This design was run with modified .lib files in place of the original ASAP7 PDK's. Gate delays, capacitances and power were changed (see the excerpt below), so these are not the results of the original ASAP7. The PDK's .lef, .gds and wire RC files are unchanged.

--- src/rtl/dspuva_io_pkg.sv ---
// Shared constants for the DSPuva16 I/O-port responder: register offsets,
// STATUS/CTRL bit positions and the stored control-register layout.
package dspuva_io_pkg;

    localparam logic [1:0] OFF_DATA    = 2'd0;
    localparam logic [1:0] OFF_STATUS  = 2'd1;
    localparam logic [1:0] OFF_CTRL    = 2'd2;
    localparam logic [1:0] OFF_SCRATCH = 2'd3;

    localparam int ST_TXCNT_LSB = 0;
    localparam int ST_RXCNT_LSB = 4;
    localparam int ST_TX_FULL   = 8;
    localparam int ST_RX_EMPTY  = 9;
    localparam int ST_TXOVF     = 10;
    localparam int ST_RXUNF     = 11;

    localparam int CTRL_TX_EN    = 0;
    localparam int CTRL_RX_EN    = 1;
    localparam int CTRL_LOOP     = 2;
    localparam int CTRL_TX_FLUSH = 3;
    localparam int CTRL_RX_FLUSH = 4;

    typedef struct packed {
        logic loop;
        logic rx_en;
        logic tx_en;
    } ctrl_t;

endpackage

--- src/rtl/dspuva_io_port_fifo.sv ---
// Synchronous FIFO used for both the TX and RX queues of the I/O port.
// Push to a full FIFO is accepted only when a pop happens in the same cycle.
module dspuva_sync_fifo #(
    parameter int WIDTH = 24,
    parameter int DEPTH = 8
) (
    input  logic                     i_clk,
    input  logic                     i_reset,
    input  logic                     i_push,
    input  logic                     i_pop,
    input  logic                     i_flush,
    input  logic [WIDTH-1:0]         i_data,
    output logic                     o_full,
    output logic                     o_empty,
    output logic [$clog2(DEPTH):0]   o_count,
    output logic [WIDTH-1:0]         o_head
);

    localparam int AW = $clog2(DEPTH);

    logic [WIDTH-1:0] r_mem [DEPTH];
    logic [AW-1:0]    r_wptr;
    logic [AW-1:0]    r_rptr;
    logic [AW:0]      r_count;
    logic             w_pop;
    logic             w_push;

    assign o_empty = (r_count == '0);
    assign o_full  = (r_count == (AW+1)'(DEPTH));
    assign o_count = r_count;
    assign o_head  = o_empty ? '0 : r_mem[r_rptr];

    // When full, a simultaneous pop frees the slot the push writes into.
    assign w_pop  = i_pop & ~o_empty & ~i_flush;
    assign w_push = i_push & (~o_full | w_pop) & ~i_flush;

    always_ff @(posedge i_clk) begin
        if (i_reset || i_flush) begin
            r_wptr  <= '0;
            r_rptr  <= '0;
            r_count <= '0;
        end else begin
            if (w_push) r_wptr <= r_wptr + 1'b1;
            if (w_pop)  r_rptr <= r_rptr + 1'b1;
            r_count <= r_count + {{AW{1'b0}}, w_push} - {{AW{1'b0}}, w_pop};
        end
    end

    always_ff @(posedge i_clk) begin
        if (w_push && !i_reset) r_mem[r_wptr] <= i_data;
    end

endmodule

--- src/rtl/dspuva_io_port.sv ---
// DSPuva16 IOR/IOW responder: DATA/STATUS/CTRL/SCRATCH window at BASE with
// TX and RX FIFOs bridging the port bus to valid/ready streams.
module dspuva_io_port
    import dspuva_io_pkg::*;
#(
    parameter logic [7:0] BASE  = 8'h10,
    parameter int         DEPTH = 8
) (
    input  logic        i_clk,
    input  logic        i_reset,
    input  logic [7:0]  i_port,
    input  logic        i_ior,
    input  logic        i_iow,
    input  logic [23:0] i_dout24,
    output logic [23:0] o_din,
    output logic        o_sel,
    output logic [23:0] o_txd,
    output logic        o_txv,
    input  logic        i_txr,
    input  logic [23:0] i_rxd,
    input  logic        i_rxv,
    output logic        o_rxr
);

    localparam int CW = $clog2(DEPTH) + 1;

    ctrl_t       r_ctrl;
    logic        r_txovf;
    logic        r_rxunf;
    logic [23:0] r_scratch;
    logic [23:0] r_din;

    logic [1:0]  w_off;
    logic        w_wr;
    logic        w_rd;
    logic        w_ctrl_wr;
    logic        w_st_wr;
    logic        w_data_rd;
    logic        w_tx_flush;
    logic        w_rx_flush;
    logic        w_tx_push;
    logic        w_tx_pop;
    logic        w_tx_full;
    logic        w_tx_empty;
    logic [CW-1:0] w_tx_cnt;
    logic [23:0] w_tx_head;
    logic        w_loop_push;
    logic        w_rx_push;
    logic        w_rx_pop;
    logic [23:0] w_rx_wdata;
    logic        w_rx_full;
    logic        w_rx_empty;
    logic [CW-1:0] w_rx_cnt;
    logic [23:0] w_rx_head;
    logic        w_ovf_set;
    logic        w_unf_set;
    logic [23:0] w_status;
    logic [23:0] w_rdata;

    assign o_sel     = (i_port[7:2] == BASE[7:2]);
    assign w_off     = i_port[1:0];
    assign w_wr      = i_iow & o_sel;
    assign w_rd      = i_ior & o_sel;
    assign w_ctrl_wr = w_wr & (w_off == OFF_CTRL);
    assign w_st_wr   = w_wr & (w_off == OFF_STATUS);
    assign w_data_rd = w_rd & (w_off == OFF_DATA);

    assign w_tx_flush = w_ctrl_wr & i_dout24[CTRL_TX_FLUSH];
    assign w_rx_flush = w_ctrl_wr & i_dout24[CTRL_RX_FLUSH];

    // In loopback the TX queue drains internally and the stream stays idle.
    assign o_txv     = r_ctrl.tx_en & ~r_ctrl.loop & ~w_tx_empty;
    assign o_txd     = w_tx_head;
    assign w_tx_push = w_wr & (w_off == OFF_DATA);
    assign w_tx_pop  = r_ctrl.loop ? (r_ctrl.tx_en & ~w_tx_empty) : (o_txv & i_txr);

    assign w_loop_push = r_ctrl.loop & w_tx_pop & ~w_tx_flush;
    assign o_rxr       = r_ctrl.rx_en & ~r_ctrl.loop & ~w_rx_full;
    assign w_rx_push   = r_ctrl.loop ? w_loop_push : (i_rxv & o_rxr);
    assign w_rx_wdata  = r_ctrl.loop ? w_tx_head : i_rxd;
    assign w_rx_pop    = w_data_rd & ~w_rx_empty;

    assign w_ovf_set = w_tx_push & w_tx_full & ~w_tx_pop & ~w_tx_flush;
    assign w_unf_set = w_data_rd & w_rx_empty;

    dspuva_sync_fifo #(.WIDTH(24), .DEPTH(DEPTH)) u_tx_fifo (
        .i_clk   (i_clk),
        .i_reset (i_reset),
        .i_push  (w_tx_push),
        .i_pop   (w_tx_pop),
        .i_flush (w_tx_flush),
        .i_data  (i_dout24),
        .o_full  (w_tx_full),
        .o_empty (w_tx_empty),
        .o_count (w_tx_cnt),
        .o_head  (w_tx_head)
    );

    dspuva_sync_fifo #(.WIDTH(24), .DEPTH(DEPTH)) u_rx_fifo (
        .i_clk   (i_clk),
        .i_reset (i_reset),
        .i_push  (w_rx_push),
        .i_pop   (w_rx_pop),
        .i_flush (w_rx_flush),
        .i_data  (w_rx_wdata),
        .o_full  (w_rx_full),
        .o_empty (w_rx_empty),
        .o_count (w_rx_cnt),
        .o_head  (w_rx_head)
    );

    always_ff @(posedge i_clk) begin
        if (i_reset) begin
            r_ctrl    <= '0;
            r_scratch <= '0;
            r_txovf   <= 1'b0;
            r_rxunf   <= 1'b0;
        end else begin
            if (w_ctrl_wr) begin
                r_ctrl.tx_en <= i_dout24[CTRL_TX_EN];
                r_ctrl.rx_en <= i_dout24[CTRL_RX_EN];
                r_ctrl.loop  <= i_dout24[CTRL_LOOP];
            end
            if (w_wr && (w_off == OFF_SCRATCH)) r_scratch <= i_dout24;
            // A set in the same cycle as a write-1-to-clear wins.
            if (w_ovf_set)                         r_txovf <= 1'b1;
            else if (w_st_wr && i_dout24[ST_TXOVF]) r_txovf <= 1'b0;
            if (w_unf_set)                         r_rxunf <= 1'b1;
            else if (w_st_wr && i_dout24[ST_RXUNF]) r_rxunf <= 1'b0;
        end
    end

    always_comb begin
        w_status = '0;
        w_status[ST_TXCNT_LSB +: 4] = 4'(w_tx_cnt);
        w_status[ST_RXCNT_LSB +: 4] = 4'(w_rx_cnt);
        w_status[ST_TX_FULL]  = w_tx_full;
        w_status[ST_RX_EMPTY] = w_rx_empty;
        w_status[ST_TXOVF]    = r_txovf;
        w_status[ST_RXUNF]    = r_rxunf;
    end

    always_comb begin
        w_rdata = '0;
        if (o_sel) begin
            case (w_off)
                OFF_DATA:   w_rdata = w_rx_head;
                OFF_STATUS: w_rdata = w_status;
                OFF_CTRL: begin
                    w_rdata[CTRL_TX_EN] = r_ctrl.tx_en;
                    w_rdata[CTRL_RX_EN] = r_ctrl.rx_en;
                    w_rdata[CTRL_LOOP]  = r_ctrl.loop;
                end
                default:    w_rdata = r_scratch;
            endcase
        end
    end

    always_ff @(posedge i_clk) begin
        if (i_reset) r_din <= '0;
        else         r_din <= w_rdata;
    end

    assign o_din = r_din;

endmodule

--- config.mk ---
export PLATFORM = asap7
export DESIGN_NAME = dspuva_io_port
export DESIGN_NICKNAME = d
export VERILOG_FILES = /design/src/rtl/dspuva_io_pkg.sv /design/src/rtl/dspuva_io_port_fifo.sv /design/src/rtl/dspuva_io_port.sv
export SDC_FILE = /design/constraint.sdc
export NUM_CORES = 1
export LEC_CHECK = 0
export BUFFER_PORTS_ARGS = -buffer_cell BUFx2_ASAP7_75t_R
export CORE_UTILIZATION = 66
export CORNER = TC
export CTS_CLUSTER_SIZE = 28
export DETAILED_ROUTE_END_ITERATION = 12
export PLACE_DENSITY = 0.85
export SYNTH_ARGS = -nofsm -noshare
export SYNTH_HDL_FRONTEND = slang
export SYNTH_SLANG_ARGS = --single-unit
export TC_NLDM_LIB_FILES = /design/modified/asap7sc7p5t_AO_RVT_TT_nldm_211120.lib /design/modified/asap7sc7p5t_INVBUF_RVT_TT_nldm_220122.lib /design/modified/asap7sc7p5t_OA_RVT_TT_nldm_211120.lib /design/modified/asap7sc7p5t_SIMPLE_RVT_TT_nldm_211120.lib /design/modified/asap7sc7p5t_SEQ_RVT_TT_nldm_220123.lib
--- constraint.sdc ---
# times in ps, capacitances in fF
create_clock -name i_clk -period 1190 [get_ports i_clk]
set_clock_uncertainty 20 [all_clocks]
set_input_delay 238 -clock i_clk [delete_from_list [all_inputs] [get_ports i_clk]]
set_output_delay 238 -clock i_clk [all_outputs]
set_load 0.5 [all_outputs]
--- asap7_excerpts/config.mk ---
# Some lines of asap7/config.mk
# The design's config.mk overrides what is set with ?=.
export DONT_USE_CELLS          = *x1p*_ASAP7* *xp*_ASAP7*
export DONT_USE_CELLS          += SDF* ICG*
export IO_PLACER_H             ?= M4
export IO_PLACER_V             ?= M5
export PLACE_DENSITY ?= 0.60
export MIN_ROUTING_LAYER       ?= M2
export MIN_CLK_ROUTING_LAYER   ?= M4
export MAX_ROUTING_LAYER       ?= M7
--- asap7_excerpts/tech.lef ---
# Some lines of asap7/lef/asap7_tech_1x_201209.lef
LAYER M1
  TYPE ROUTING ;
  DIRECTION VERTICAL ;
  PITCH 0.036 ;
  WIDTH 0.018 ;
END M1
LAYER M2
  TYPE ROUTING ;
  DIRECTION HORIZONTAL ;
  WIDTH 0.018 ;
  PITCH 0.045 0.036 ;
END M2
LAYER M3
  TYPE ROUTING ;
  DIRECTION VERTICAL ;
  PITCH 0.036 ;
  WIDTH 0.018 ;
END M3
LAYER M4
  TYPE ROUTING ;
  DIRECTION HORIZONTAL ;
  PITCH 0.048 ;
  WIDTH 0.024 ;
END M4
LAYER M5
  TYPE ROUTING ;
  DIRECTION VERTICAL ;
  PITCH 0.048 ;
  WIDTH 0.024 ;
END M5
LAYER M6
  TYPE ROUTING ;
  DIRECTION HORIZONTAL ;
  PITCH 0.064 ;
  WIDTH 0.032 ;
END M6
LAYER M7
  TYPE ROUTING ;
  DIRECTION VERTICAL ;
  PITCH 0.064 ;
  WIDTH 0.032 ;
  TYPE ROUTING ;
  DIRECTION VERTICAL ;
END M7
# Some lines of asap7/lef/asap7sc7p5t_28_R_1x_220121a.lef
SITE asap7sc7p5t
  CLASS CORE ;
  SIZE 0.054 BY 0.270 ;
END asap7sc7p5t
--- asap7_excerpts/setRC.tcl ---
# Some lines of asap7/setRC.tcl
# Resistance in kohm and capacitance in fF, per um of wire. Final timing uses extracted values instead.
set_layer_rc -layer M2 -resistance 4.62311E-02 -capacitance 1.84542E-01
set_layer_rc -layer M3 -resistance 3.63251E-02 -capacitance 1.53955E-01
set_layer_rc -layer M4 -resistance 2.03083E-02 -capacitance 1.89434E-01
set_layer_rc -layer M5 -resistance 1.93005E-02 -capacitance 1.71593E-01
set_layer_rc -layer M6 -resistance 1.18619E-02 -capacitance 1.76146E-01
set_layer_rc -layer M7 -resistance 1.25311E-02 -capacitance 1.47030E-01
set_wire_rc -signal -resistance 3.23151E-02 -capacitance 1.73323E-01
set_wire_rc -clock -resistance 5.13971E-02 -capacitance 1.44549E-01
--- asap7_excerpts/modified/cells.lib ---
/* modified .lib (not the original values) */
/* An excerpt, not the whole library; the values are the modified ones that the flow read. It holds,
   for a selection of cell families, the type with the most instances after synthesis. Some cells of
   the worst setup path after layout are included. Some of that path's arcs have their delay table,
   with only the index points near the path's slews and loads. Where several tables fit an arc's
   edges, the slowest sets its delay; tables that set no delay on this path are left out. The other
   tables are samples, cut to their first index points. Units and nominal conditions, the same in
   each file, are given once. Other cells, attributes and tables are omitted. */
/* /design/modified/asap7sc7p5t_AO_RVT_TT_nldm_211120.lib (modified) */
library (asap7sc7p5t_AO_RVT_TT_nldm_211120) {
  delay_model : table_lookup;
  capacitive_load_unit (1,ff);
  leakage_power_unit : "1pW";
  time_unit : "1ps";
  voltage_unit : "1V";
  nom_voltage : 0.7;
  lu_table_template (delay_template_7x7_x1) {
    variable_1 : input_net_transition;
    variable_2 : total_output_net_capacitance;
  }
  cell (AO32x1_ASAP7_75t_R) {
    area : 0.11664;
    leakage_power () {
      value : 143.927;
    }
    pin (Y) {
      direction : output;
      function : "(A1 * A2 * A3) + (B1 * B2)";
      timing () {
        related_pin : "A1";
        timing_sense : positive_unate;
        timing_type : combinational;
        cell_rise (delay_template_7x7_x1) {
          index_1 ("5, 10");
          index_2 ("0.72, 1.44");
          values ( \
            "19.2198, 22.4075", \
            "20.343, 23.5773" \
          );
        }
      }
    }
    pin (A1) {
      direction : input;
      capacitance : 0.467231;
      rise_capacitance : 0.463615;
      fall_capacitance : 0.467231;
    }
    pin (A2) {
      direction : input;
      capacitance : 0.387691;
      rise_capacitance : 0.387691;
      fall_capacitance : 0.384259;
    }
    pin (A3) {
      direction : input;
      capacitance : 0.432754;
      rise_capacitance : 0.432754;
      fall_capacitance : 0.428777;
    }
    pin (B1) {
      direction : input;
      capacitance : 0.412037;
      rise_capacitance : 0.412037;
      fall_capacitance : 0.412024;
    }
    pin (B2) {
      direction : input;
      capacitance : 0.373054;
      rise_capacitance : 0.373054;
      fall_capacitance : 0.367791;
    }
  }
}
/* /design/modified/asap7sc7p5t_INVBUF_RVT_TT_nldm_220122.lib (modified) */
library (asap7sc7p5t_INVBUF_RVT_TT_nldm_211120) {
  lu_table_template (delay_template_7x7_x1) {
    variable_1 : input_net_transition;
    variable_2 : total_output_net_capacitance;
  }
  cell (BUFx2_ASAP7_75t_R) {
    area : 0.0729;
    leakage_power () {
      value : 110.505;
    }
    pin (Y) {
      direction : output;
      function : "A";
      timing () {
        related_pin : "A";
        timing_sense : positive_unate;
        timing_type : combinational;
        cell_fall (delay_template_7x7_x1) {
          index_1 ("10, 20");
          index_2 ("1.44, 2.88");
          values ( \
            "22.5728, 26.0117", \
            "26.6944, 30.0374" \
          );
        }
      }
    }
    pin (A) {
      direction : input;
      capacitance : 0.566336;
      rise_capacitance : 0.566336;
      fall_capacitance : 0.566284;
    }
  }
  cell (INVx1_ASAP7_75t_R) {
    area : 0.04374;
    leakage_power () {
      value : 79.2961;
    }
    pin (Y) {
      direction : output;
      function : "!A";
    }
    pin (A) {
      direction : input;
      capacitance : 0.824504;
      rise_capacitance : 0.824504;
      fall_capacitance : 0.824131;
    }
  }
  cell (INVx2_ASAP7_75t_R) {
    area : 0.05832;
    pin (Y) {
      direction : output;
      function : "!A";
      timing () {
        related_pin : "A";
        timing_sense : negative_unate;
        timing_type : combinational;
        cell_fall (delay_template_7x7_x1) {
          index_1 ("80, 160, 320");
          index_2 ("11.52, 23.04, 46.08, 92.16");
          values ( \
            "65.478, 95.0638, 146.938, 251.182", \
            "87.9021, 128.394, 187.996, 292.333", \
            "118.364, 173.778, 255.48, 374.714" \
          );
        }
      }
    }
    pin (A) {
      direction : input;
      capacitance : 1.58644;
      rise_capacitance : 1.58644;
      fall_capacitance : 1.58484;
    }
  }
}
/* /design/modified/asap7sc7p5t_OA_RVT_TT_nldm_211120.lib (modified) */
library (asap7sc7p5t_OA_RVT_TT_nldm_211120) {
  lu_table_template (delay_template_7x7_x1) {
    variable_1 : input_net_transition;
    variable_2 : total_output_net_capacitance;
  }
  power_lut_template (power_template_7x7_x1) {
    variable_1 : input_transition_time;
    variable_2 : total_output_net_capacitance;
  }
  cell (OA211x2_ASAP7_75t_R) {
    area : 0.11664;
    pin (Y) {
      direction : output;
      function : "(A1 * B * C) + (A2 * B * C)";
      timing () {
        related_pin : "B";
        timing_sense : positive_unate;
        timing_type : combinational;
        when : "(A1 * A2 * C)";
        cell_fall (delay_template_7x7_x1) {
          index_1 ("160, 320");
          index_2 ("1.44, 2.88");
          values ( \
            "102.767, 108.508", \
            "140.708, 147.286" \
          );
        }
      }
    }
    pin (A1) {
      direction : input;
      capacitance : 0.575949;
      rise_capacitance : 0.570085;
      fall_capacitance : 0.575949;
    }
    pin (A2) {
      direction : input;
      capacitance : 0.609951;
      rise_capacitance : 0.609648;
      fall_capacitance : 0.609951;
    }
    pin (B) {
      direction : input;
      capacitance : 0.464698;
      rise_capacitance : 0.464698;
      fall_capacitance : 0.457308;
    }
    pin (C) {
      direction : input;
      capacitance : 0.477256;
      rise_capacitance : 0.477256;
      fall_capacitance : 0.46711;
    }
  }
  cell (OA21x2_ASAP7_75t_R) {
    area : 0.10206;
    leakage_power () {
      value : 140.479;
    }
    pin (Y) {
      direction : output;
      function : "(A1 * B) + (A2 * B)";
      internal_power () {
        related_pin : "B";
        when : "(!A1 * A2)";
        rise_power (power_template_7x7_x1) {
          index_1 ("5, 10");
          index_2 ("1.44, 2.88");
          values ( \
            "0.137306, 0.143941", \
            "0.134378, 0.140814" \
          );
        }
      }
    }
    pin (A1) {
      direction : input;
      capacitance : 0.654527;
      rise_capacitance : 0.645631;
      fall_capacitance : 0.654527;
    }
    pin (A2) {
      direction : input;
      capacitance : 0.690171;
      rise_capacitance : 0.68903;
      fall_capacitance : 0.690171;
    }
    pin (B) {
      direction : input;
      capacitance : 0.675732;
      rise_capacitance : 0.675732;
      fall_capacitance : 0.666831;
    }
  }
}
/* /design/modified/asap7sc7p5t_SIMPLE_RVT_TT_nldm_211120.lib (modified) */
library (asap7sc7p5t_SIMPLE_RVT_TT_nldm_211120) {
  lu_table_template (delay_template_7x7_x1) {
    variable_1 : input_net_transition;
    variable_2 : total_output_net_capacitance;
  }
  power_lut_template (power_template_7x7_x1) {
    variable_1 : input_transition_time;
    variable_2 : total_output_net_capacitance;
  }
  cell (AND3x1_ASAP7_75t_R) {
    area : 0.08748;
    leakage_power () {
      value : 141.064;
    }
    pin (Y) {
      direction : output;
      function : "(A * B * C)";
      timing () {
        related_pin : "B";
        timing_sense : positive_unate;
        timing_type : combinational;
        cell_fall (delay_template_7x7_x1) {
          index_1 ("20, 40, 80");
          index_2 ("0.72, 1.44");
          values ( \
            "21.9317, 24.9067", \
            "27.602, 30.6864", \
            "35.3253, 38.5808" \
          );
        }
      }
    }
    pin (A) {
      direction : input;
      capacitance : 0.62514;
      rise_capacitance : 0.624448;
      fall_capacitance : 0.62514;
    }
    pin (B) {
      direction : input;
      capacitance : 0.586196;
      rise_capacitance : 0.586196;
      fall_capacitance : 0.573567;
    }
    pin (C) {
      direction : input;
      capacitance : 0.585427;
      rise_capacitance : 0.585427;
      fall_capacitance : 0.571634;
    }
  }
  cell (FAx1_ASAP7_75t_R) {
    area : 0.20412;
    leakage_power () {
      value : 233.408;
    }
    pin (CON) {
      direction : output;
      function : "(!A * !B) + (!A * !CI) + (!B * !CI)";
      timing () {
        related_pin : "A";
        timing_sense : negative_unate;
        timing_type : combinational;
        cell_rise (delay_template_7x7_x1) {
          index_1 ("5, 10, 20");
          index_2 ("0.72, 1.44, 2.88");
          values ( \
            "23.5095, 30.4058, 44.1233", \
            "25.4677, 32.4299, 46.1305", \
            "28.9718, 35.9253, 49.6804" \
          );
        }
      }
    }
    pin (SN) {
      direction : output;
      function : "(A * B * !CI) + (A * !B * CI) + (!A * B * CI) + (!A * !B * !CI)";
    }
    pin (A) {
      direction : input;
      capacitance : 2.4664;
      rise_capacitance : 2.46144;
      fall_capacitance : 2.4664;
    }
    pin (B) {
      direction : input;
      capacitance : 2.69556;
      rise_capacitance : 2.69441;
      fall_capacitance : 2.69556;
    }
    pin (CI) {
      direction : input;
      capacitance : 2.01752;
      rise_capacitance : 2.0146;
      fall_capacitance : 2.01752;
    }
  }
  cell (NAND2x1_ASAP7_75t_R) {
    area : 0.08748;
    leakage_power () {
      value : 75.7255;
    }
    pin (Y) {
      direction : output;
      function : "(!A) + (!B)";
      timing () {
        related_pin : "A";
        timing_sense : negative_unate;
        timing_type : combinational;
        cell_rise (delay_template_7x7_x1) {
          index_1 ("5, 10, 20");
          index_2 ("0.72, 1.44, 2.88");
          values ( \
            "14.1129, 18.1442, 26.007", \
            "16.4458, 20.6094, 28.446", \
            "21.421, 25.5061, 33.4398" \
          );
        }
      }
      internal_power () {
        related_pin : "B";
        rise_power (power_template_7x7_x1) {
          index_1 ("5, 10, 20");
          index_2 ("0.72, 1.44");
          values ( \
            "0.108581, 0.1129", \
            "0.10431, 0.107694", \
            "0.100084, 0.102659" \
          );
        }
      }
    }
    pin (A) {
      direction : input;
      capacitance : 1.14861;
      rise_capacitance : 1.14861;
      fall_capacitance : 1.10661;
    }
    pin (B) {
      direction : input;
      capacitance : 1.14878;
      rise_capacitance : 1.14706;
      fall_capacitance : 1.14878;
    }
  }
  cell (NOR2x1_ASAP7_75t_R) {
    area : 0.08748;
    leakage_power () {
      value : 126.377;
    }
    pin (Y) {
      direction : output;
      function : "(!A * !B)";
      timing () {
        related_pin : "A";
        timing_sense : negative_unate;
        timing_type : combinational;
        cell_rise (delay_template_7x7_x1) {
          index_1 ("5, 10, 20");
          index_2 ("0.72, 1.44");
          values ( \
            "7.02708, 9.15136", \
            "8.16553, 10.3066", \
            "9.97305, 12.3555" \
          );
        }
      }
    }
    pin (A) {
      direction : input;
      capacitance : 1.36185;
      rise_capacitance : 1.31069;
      fall_capacitance : 1.36185;
    }
    pin (B) {
      direction : input;
      capacitance : 1.38336;
      rise_capacitance : 1.38336;
      fall_capacitance : 1.38001;
    }
  }
  cell (OR3x1_ASAP7_75t_R) {
    area : 0.08748;
    leakage_power () {
      value : 90.8836;
    }
    pin (Y) {
      direction : output;
      function : "(A) + (B) + (C)";
      timing () {
        related_pin : "B";
        timing_sense : positive_unate;
        timing_type : combinational;
        cell_fall (delay_template_7x7_x1) {
          index_1 ("10, 20, 40");
          index_2 ("1.44, 2.88, 5.76");
          values ( \
            "30.2268, 35.8084, 45.4837", \
            "32.48, 38.0583, 47.7352", \
            "36.7326, 42.3567, 52.065" \
          );
        }
      }
    }
    pin (A) {
      direction : input;
      capacitance : 0.703896;
      rise_capacitance : 0.703896;
      fall_capacitance : 0.7014;
    }
    pin (B) {
      direction : input;
      capacitance : 0.658144;
      rise_capacitance : 0.644674;
      fall_capacitance : 0.658144;
    }
    pin (C) {
      direction : input;
      capacitance : 0.658484;
      rise_capacitance : 0.643758;
      fall_capacitance : 0.658484;
    }
  }
  cell (XNOR2x2_ASAP7_75t_R) {
    area : 0.16038;
    leakage_power () {
      value : 331.152;
    }
    pin (Y) {
      direction : output;
      function : "(A * B) + (!A * !B)";
      timing () {
        related_pin : "A";
        timing_sense : positive_unate;
        timing_type : combinational;
        when : "B";
        cell_rise (delay_template_7x7_x1) {
          index_1 ("5, 10");
          index_2 ("1.44, 2.88");
          values ( \
            "24.3551, 28.4654", \
            "25.6392, 29.7489" \
          );
        }
      }
    }
    pin (A) {
      direction : input;
      capacitance : 1.27418;
      rise_capacitance : 1.26859;
      fall_capacitance : 1.27418;
    }
    pin (B) {
      direction : input;
      capacitance : 1.23186;
      rise_capacitance : 1.23186;
      fall_capacitance : 1.09486;
    }
  }
}
/* /design/modified/asap7sc7p5t_SEQ_RVT_TT_nldm_220123.lib (modified) */
library (asap7sc7p5t_SEQ_RVT_TT_nldm_220123) {
  lu_table_template (delay_template_7x7) {
    variable_1 : input_net_transition;
    variable_2 : total_output_net_capacitance;
  }
  power_lut_template (passive_power_template_7x1) {
    variable_1 : input_transition_time;
  }
  cell (DFFHQNx1_ASAP7_75t_R) {
    area : 0.2916;
    leakage_power () {
      value : 252.711;
    }
    pin (QN) {
      direction : output;
      function : "IQN";
      timing () {
        related_pin : "CLK";
        timing_sense : non_unate;
        timing_type : rising_edge;
        cell_rise (delay_template_7x7) {
          index_1 ("20, 40");
          index_2 ("0.72, 1.44");
          values ( \
            "52.3883, 57.3169", \
            "57.8431, 62.7739" \
          );
        }
      }
    }
    pin (CLK) {
      direction : input;
      capacitance : 0.659883;
      rise_capacitance : 0.659509;
      fall_capacitance : 0.659883;
      internal_power () {
        when : "(!D * !QN)";
        fall_power (passive_power_template_7x1) {
          index_1 ("5, 10");
          values ( \
            "0.470546, 0.467732" \
          );
        }
      }
    }
    pin (D) {
      direction : input;
      capacitance : 0.776763;
      rise_capacitance : 0.776763;
      fall_capacitance : 0.772431;
    }
    ff (IQN,IQNN) {
      clocked_on : "CLK";
      next_state : "!D";
    }
  }
}
(results with the modified .lib)
== After elaboration in Yosys (flattened, before gate mapping) ==
Memories as Yosys holds them, arrays and structs flattened. A register that Yosys moved wholly into a read port is not among the register bits.
Cells that the tools add are included.
Word-level totals
  flip-flop bits (word level): 73
  latch bits: 0
  memory bits (writable): 384
  memory bits (read-only): 0
  input bits: 62
  output and inout port bits: 51
  logic and storage cells: 103
  memories: 2
Operators by class
  add/subtract/negate cells: 8
  $mul: 0
  div/mod/pow operators: 0
  magnitude comparators: 0
  eq/ne operators: 6
  shift-type cells: 0
  mux-type cells: 19
  bitwise operators: 41
  reductions and logical operators: 14
Memories
  u_rx_fifo.r_mem: depth 8, width 24, read ports 1, clocked after memory_dff 1, write ports 1, RTL line dspuva_io_port_fifo.sv:21  | logic [WIDTH-1:0] r_mem [DEPTH];
  u_tx_fifo.r_mem: depth 8, width 24, read ports 1, clocked after memory_dff 1, write ports 1, RTL line dspuva_io_port_fifo.sv:21
Operators with widths (count)
  $mux W24: 3
  $pmux W21 S3: 1
  $and A1 B1 Y1: 30
  $add A3 B1 Y3 const B: 4
  $mux W3: 4
  $mux W1: 10
  $not A1 Y1: 9
  $pmux W3 S3: 1
  $add A4 B1 Y4: 2
  $eq A4 B4 Y1 const B: 2
  $logic_not A4 Y1: 2
  $sub A4 B1 Y4: 2
  $eq A6 B3 Y1 const B: 1
  $logic_and A1 B1 Y1: 5
  $eq A2 B2 Y1 const B: 2
  $reduce_bool A2 Y1: 2
  $eq A2 B1 Y1 const B: 1
  $logic_not A2 Y1: 1
  $logic_or A1 B1 Y1: 2
  $or A1 B1 Y1: 2
  $reduce_or A2 Y1: 1
  $logic_not A1 Y1: 1

== Logic depth before layout (Yosys ltp) ==
  depth after elaboration: 13
  gate-level depth with buffers: 12
  mapped depth without buffers: 9

== Hierarchy ==
Synthesis repeated with hierarchy kept, for this count alone.
Unflattened totals
  cells, all modules: 2810
  area, all modules: 337.746 um2
By module, submodules not included
  dspuva_sync_fifo: instances 2, cells an instance 1235, area each 148.512 um2
  dspuva_io_port: instances 1, cells an instance 340, area each 40.722 um2

== Worst setup path before layout ==
Ideal clock, no wire load.
  path kind: in2reg
  start point: in i_port[3]
  end point: reg u_tx_fifo.r_count[2], in the netlist u_tx_fifo.o_count[2]
  data arrival time: 636.9 ps
  required time: 1149.7 ps
  path slack: 512.7 ps
  stages on the path: 11
  path through: OR4x1 -> OR4x1 -> BUFx3 -> OAI21x1 -> BUFx3 -> XNOR2x2 -> NAND2x1 -> FAx1 -> XNOR2x2 -> XNOR2x2 -> AND2x2
On the way
  longest elaborated chain between the ends: 11
Ends and longest elaborated chain
  from (decl): RTL line dspuva_io_port.sv:11  | input logic [7:0] i_port,
  $eq A6 B3 Y1 (*): RTL line dspuva_io_port.sv:60  | assign o_sel = (i_port[7:2] == BASE[7:2]);
  $and A1 B1 Y1 (*): RTL line dspuva_io_port.sv:62  | assign w_wr = i_iow & o_sel;
  $and A1 B1 Y1: RTL line dspuva_io_port.sv:64  | assign w_ctrl_wr = w_wr & (w_off == OFF_CTRL);
  $and A1 B1 Y1: RTL line dspuva_io_port.sv:68  | assign w_tx_flush = w_ctrl_wr & i_dout24[CTRL_TX_FLUSH];
  $not A1 Y1: RTL line dspuva_io_port_fifo.sv:34, dspuva_io_port_fifo.sv:35
  $and A1 B1 Y1: RTL line dspuva_io_port_fifo.sv:34  | assign w_pop = i_pop & ~o_empty & ~i_flush;
  $or A1 B1 Y1: RTL line dspuva_io_port_fifo.sv:35  | assign w_push = i_push & (~o_full | w_pop) & ~i_flush;
  $and A1 B1 Y1 (2 in series): RTL line dspuva_io_port_fifo.sv:35
  $add A4 B1 Y4: RTL line dspuva_io_port_fifo.sv:45  | r_count <= r_count + {{AW{1'b0}}, w_push} - {{AW{1'b0}}, w_pop};
  $sub A4 B1 Y4: RTL line dspuva_io_port_fifo.sv:45
  to (signal assigned): RTL line dspuva_io_port_fifo.sv:45
  to (decl): RTL line dspuva_io_port_fifo.sv:24  | logic [AW:0] r_count;
Every way passes the cells marked *; elsewhere a longest branch is shown, timed or not.
A chain may end at the register's enable or synchronous reset.

== The excerpt's cells in the synthesized netlist ==
Cells by type
  NAND2x1: count 506, area 44.265 um2
  DFFHQNx1: count 463, area 135.011 um2
  OA21x2: count 399, area 40.722 um2
  INVx1: count 286, area 12.510 um2
  OR3x1: count 245, area 21.433 um2
  OA211x2: count 228, area 26.594 um2
  BUFx2: count 195, area 14.216 um2
  AND3x1: count 41, area 3.587 um2
  AO32x1: count 39, area 4.549 um2
  XNOR2x2: count 11, area 1.764 um2
  NOR2x1: count 11, area 0.962 um2
  FAx1: count 2, area 0.408 um2
  types not in the excerpt (25): count 156, area 16.548 um2
  total: count 2582, area 322.568 um2

== Cell delays on the worst setup path of the routed design ==
With extracted wires. A load is pins plus wire; the timer also models wire resistance, so a delay can differ from the table's value at that load.
Start of the path
  path kind: reg2out
  launch clock arrival: 116.0 ps
Arcs
  DFFHQNx1: timing arc CLK->QN, edge in and out rise->rise, wire delay to the input 0.0 ps, slew at the input 24.3 ps, output load 0.74 fF, arc delay 53.7 ps
  BUFx3: timing arc A->Y, edge in and out rise->rise, wire delay to the input 0.1 ps, slew at the input 17.9 ps, output load 36.84 fF, arc delay 66.1 ps
  INVx2: timing arc A->Y, edge in and out rise->fall, wire delay to the input 15.4 ps, slew at the input 145.7 ps, output load 34.48 fF, arc delay 147.8 ps
  OA211x2: timing arc B->Y, edge in and out fall->fall, wire delay to the input 6.5 ps, slew at the input 211.2 ps, output load 1.13 fF, arc delay 113.6 ps
  OR3x1: timing arc B->Y, edge in and out fall->fall, wire delay to the input 0.2 ps, slew at the input 25.6 ps, output load 2.67 fF, arc delay 38.1 ps
  AND3x1: timing arc B->Y, edge in and out fall->fall, wire delay to the input 0.7 ps, slew at the input 27.2 ps, output load 0.74 fF, arc delay 24.1 ps
  BUFx2: timing arc A->Y, edge in and out fall->fall, wire delay to the input 0.1 ps, slew at the input 11.3 ps, output load 0.79 fF, arc delay 21.5 ps
End of the path
  data arrival time: 603.8 ps
  required time: 932.0 ps
  path slack: 328.2 ps

(results with the modified .lib)
==> results.json <==
{
  "status": "complete, but fails checks",
  "violations": "max-slew violations",
  "power.total_mw": 0.737,
  "cts.path.max_buffers": 3,
  "clk_pin_slew_ps": 25,
  "post-cts-setup-buffer-count": 0,
  "fin_nets": 2563,
  "yosysTopAreaCell": "DFFHQNx1",
  "cts_tree": "built",
  "grt_overflow": 0,
  "fin_crit_ps": 862,
  "placed_cell_area_sq_um": 318,
  "ant_nets": 0,
  "drtIter0Drc": 525,
  "grt_use_total_pct": 13.7,
  "slew_headroom_pct": -34.7,
  "fillers": 2364,
  "cap_violations": 0,
  "start_util_pct": 66.9,
  "setup_viol": 0,
  "report.final.slew_viol_count": 70,
  "vias_per_cell": 8.36,
  "area_growth_pct": 2.55,
  "instances_no_fill": 2681,
  "avgSynthCellArea_sq_um": 0.125,
  "drc": 0,
  "synth_area_leaders": "DFFHQNx1 (42%), NAND2x1 (14%), OA21x2 (13%), OA211x2 (8.2%), OR3x1 (6.6%)",
  "synth_fp_nets": 2646,
  "crit_slowest_cell": "INVx2",
  "cts_root_buf": "BUFx8",
  "clk_latency_ps": 120,
  "synth_cell_type_count": 37,
  "cp.required_ps": 932,
  "ys_seq_area_share_pct": 41.9,
  "netlist_instances": 2582,
  "max_stage_delay_ps": 148,
  "path_class": "reg2out",
  "synth_warnings": 1,
  "die_y_um": 24.1,
  "period_share_pct": 72.4,
  "rows": 81,
  "grt_pass1_wl_mm": 10.5,
  "irDropWorstVdd_mv": 1.83,
  "critPathArrivalTime_ps": 604,
  "routed_wl_mm": 6.88,
  "wl_per_cell_um": 2.57,
  "place_ws_ps": 350,
  "num_vias": 22400,
  "p_leak_nw": 338,
  "ctsHoldBuffers": 0,
  "path_buf_inv": 3,
  "p_per_area_nw_per_um2": 2230,
  "fin_area_sq_um": 331,
  "placed_cells": 2633,
  "gp_congestion": 0.589,
  "htreeDepth": 1,
  "hold_viol_final": 0,
  "path_cells": "BUFx3 -> INVx2 -> OA211x2 -> OR3x1 -> AND3x1 -> BUFx2",
  "worst_slew_pin_slew_ps": 431,
  "cp_max_fo": 49,
  "ctsResizeCount": 0,
  "timing.fmax_ghz": 1.16,
  "synth_top_flop_cell": "DFFHQNx1",
  "start_kind": "register",
  "cp-end-kind": "output port",
  "grt_max_degree": 129,
  "synth_top_area_share_pct": 41.9,
  "syn-cell-area_sq_um": 323,
  "setup_tns_ps": 0,
  "hold_ws_ps": 48.0,
  "path_delay_family": "buffers and inverters",
  "synth-seq-cells": 463,
  "rsz0062_at_grt": "no",
  "place.detailed.hpwl_mm": 4.28,
  "n_antenna_cell": 0,
  "drive_gt1_share_pct": 35.1,
  "die-area_sq_um": 581,
  "fin_ws_ps": 328,
  "io_pins": 113,
  "coreArea_sq_um": 482,
  "die_x_um": 24.1,
  "utilization_pct": 68.7,
  "hold_path_class": "reg2reg",
  "grt_pass1_vias": 19900,
  "dr.pass1.iters": 4,
  "synthArstFlopShare_pct": 0,
  "numCtsBuffers": 26,
  "cts_num_sinks": 463,
  "port_buffers": 112
}
==> layout make-up <==
cell class	count	area [sq um]	area share, %
Tap cell	162	4.72	1.43
Clock inverter	8	0.656	0.198
Inverter	286	12.5	3.79
Clock buffer	40	11.8	3.57
Timing Repair Buffer	138	10.7	3.24
Multi-Input combinational cell	1584	155	46.9
Sequential cell	463	135	40.8
==> layer usage <==
layer,vias to the layer above,wire (um),global-route usage [%]
M1,8410,-,-
M2,12100,2380,32.5
M3,1708,3460,29.3
M4,172,854,2.37
M5,0,186,2.42
M6,0,0,0
M7,-,0,0
==> path summary, 6_finish.rpt <==
| path | from | to | slack, ps | depth (start not counted) |
|---|---|---|---|---|
| worst max-delay path | register | o_txd[8] | 328 | 6 |
| worst min register to register | r_txovf$_SDFFE_PP0P_ | r_txovf$_SDFFE_PP0P_ | 48 | 2 |
| worst max register to register | register | o_din[14]$_SDFF_PP0_ | 552 | 5 |
| worst min-delay path | r_txovf$_SDFFE_PP0P_ | r_txovf$_SDFFE_PP0P_ | 48 | 2 |
==> synth_stat cells (2+ instances only) <==
cell and count:
NOR2x1 11, AND4x1 3, AND3x1 41, OR5x1 2, OA211x2 228, AO221x1 5
OR2x2 7, DFFHQNx1 463, BUFx6f 12, INVx1 286, AO33x2 3, AND2x2 34
FAx1 2, OAI21x1 10, OR3x1 245, AO21x1 17, BUFx2 195, NOR3x1 4
OR4x1 2, XNOR2x2 11, OR3x2 4, NAND2x1 506, BUFx3 40, OA21x2 399
AO32x1 39, XOR2x2 2
==> cells in the final DEF (no fill, tap or decap), types with 3 or more instances in the layout <==
cell,synthesis,routed
AND2x2,34,34
OA21x2,399,399
OR3x1,245,245
OR2x2,7,7
BUFx2,195,112
NAND2x1,506,506
BUFx8,0,3
INVx3,0,5
INVx1,286,284
BUFx3,40,24
AND4x1,3,3
OAI21x1,10,10
BUFx16f,0,24
NOR3x1,4,4
BUFx24,0,5
AND3x1,41,41
OR3x2,4,4
XNOR2x2,11,11
AO32x1,39,39
NOR2x1,11,11
AO221x2,0,4
BUFx6f,12,3
AO21x1,17,16
OA211x2,228,228
DFFHQNx1,463,461
BUFx10,0,7
AO33x2,3,3
==> state kept, by name, summed over array words and instances, names as in the netlist, named ones only <==
name               count
r_ctrl                 3
u_rx_fifo.o_count      4
o_din                 24
u_rx_fifo.r_wptr       3
u_tx_fifo.o_count      4
r_txovf                1
r_scratch             24
u_tx_fifo.r_mem      192
u_rx_fifo.r_rptr       3
u_tx_fifo.r_wptr       3
u_rx_fifo.r_mem      192
u_tx_fifo.r_rptr       3
r_rxunf                1
==> power breakdown <==
| group | switching, mW | total [mW] | internal, mW |
|---|---|---|---|
| registers | 0.00303 | 0.383 | 0.380 |
| logic | 0.0184 | 0.0297 | 0.0110 |
| clock network | 0.206 | 0.325 | 0.119 |
==> worst min-delay path, stage by stage (launching register included) <==
cell      delay (ps)
DFFHQNx1          59
AO21x1            17
AOI21x1            8
==> kinds of logic after synthesis <==
kind of cell,after synthesis,share of synthesized area (%)
AO/OA/AOI/OAI,707,23.8
XOR/XNOR,13,0.646
adder cells (fa/ha/maj),2,0.127
buffers and inverters,535,10.0
flip-flops,463,41.9
AND/OR/NAND/NOR,862,23.6
No activity file was read; power rests on OpenSTA's default activity.
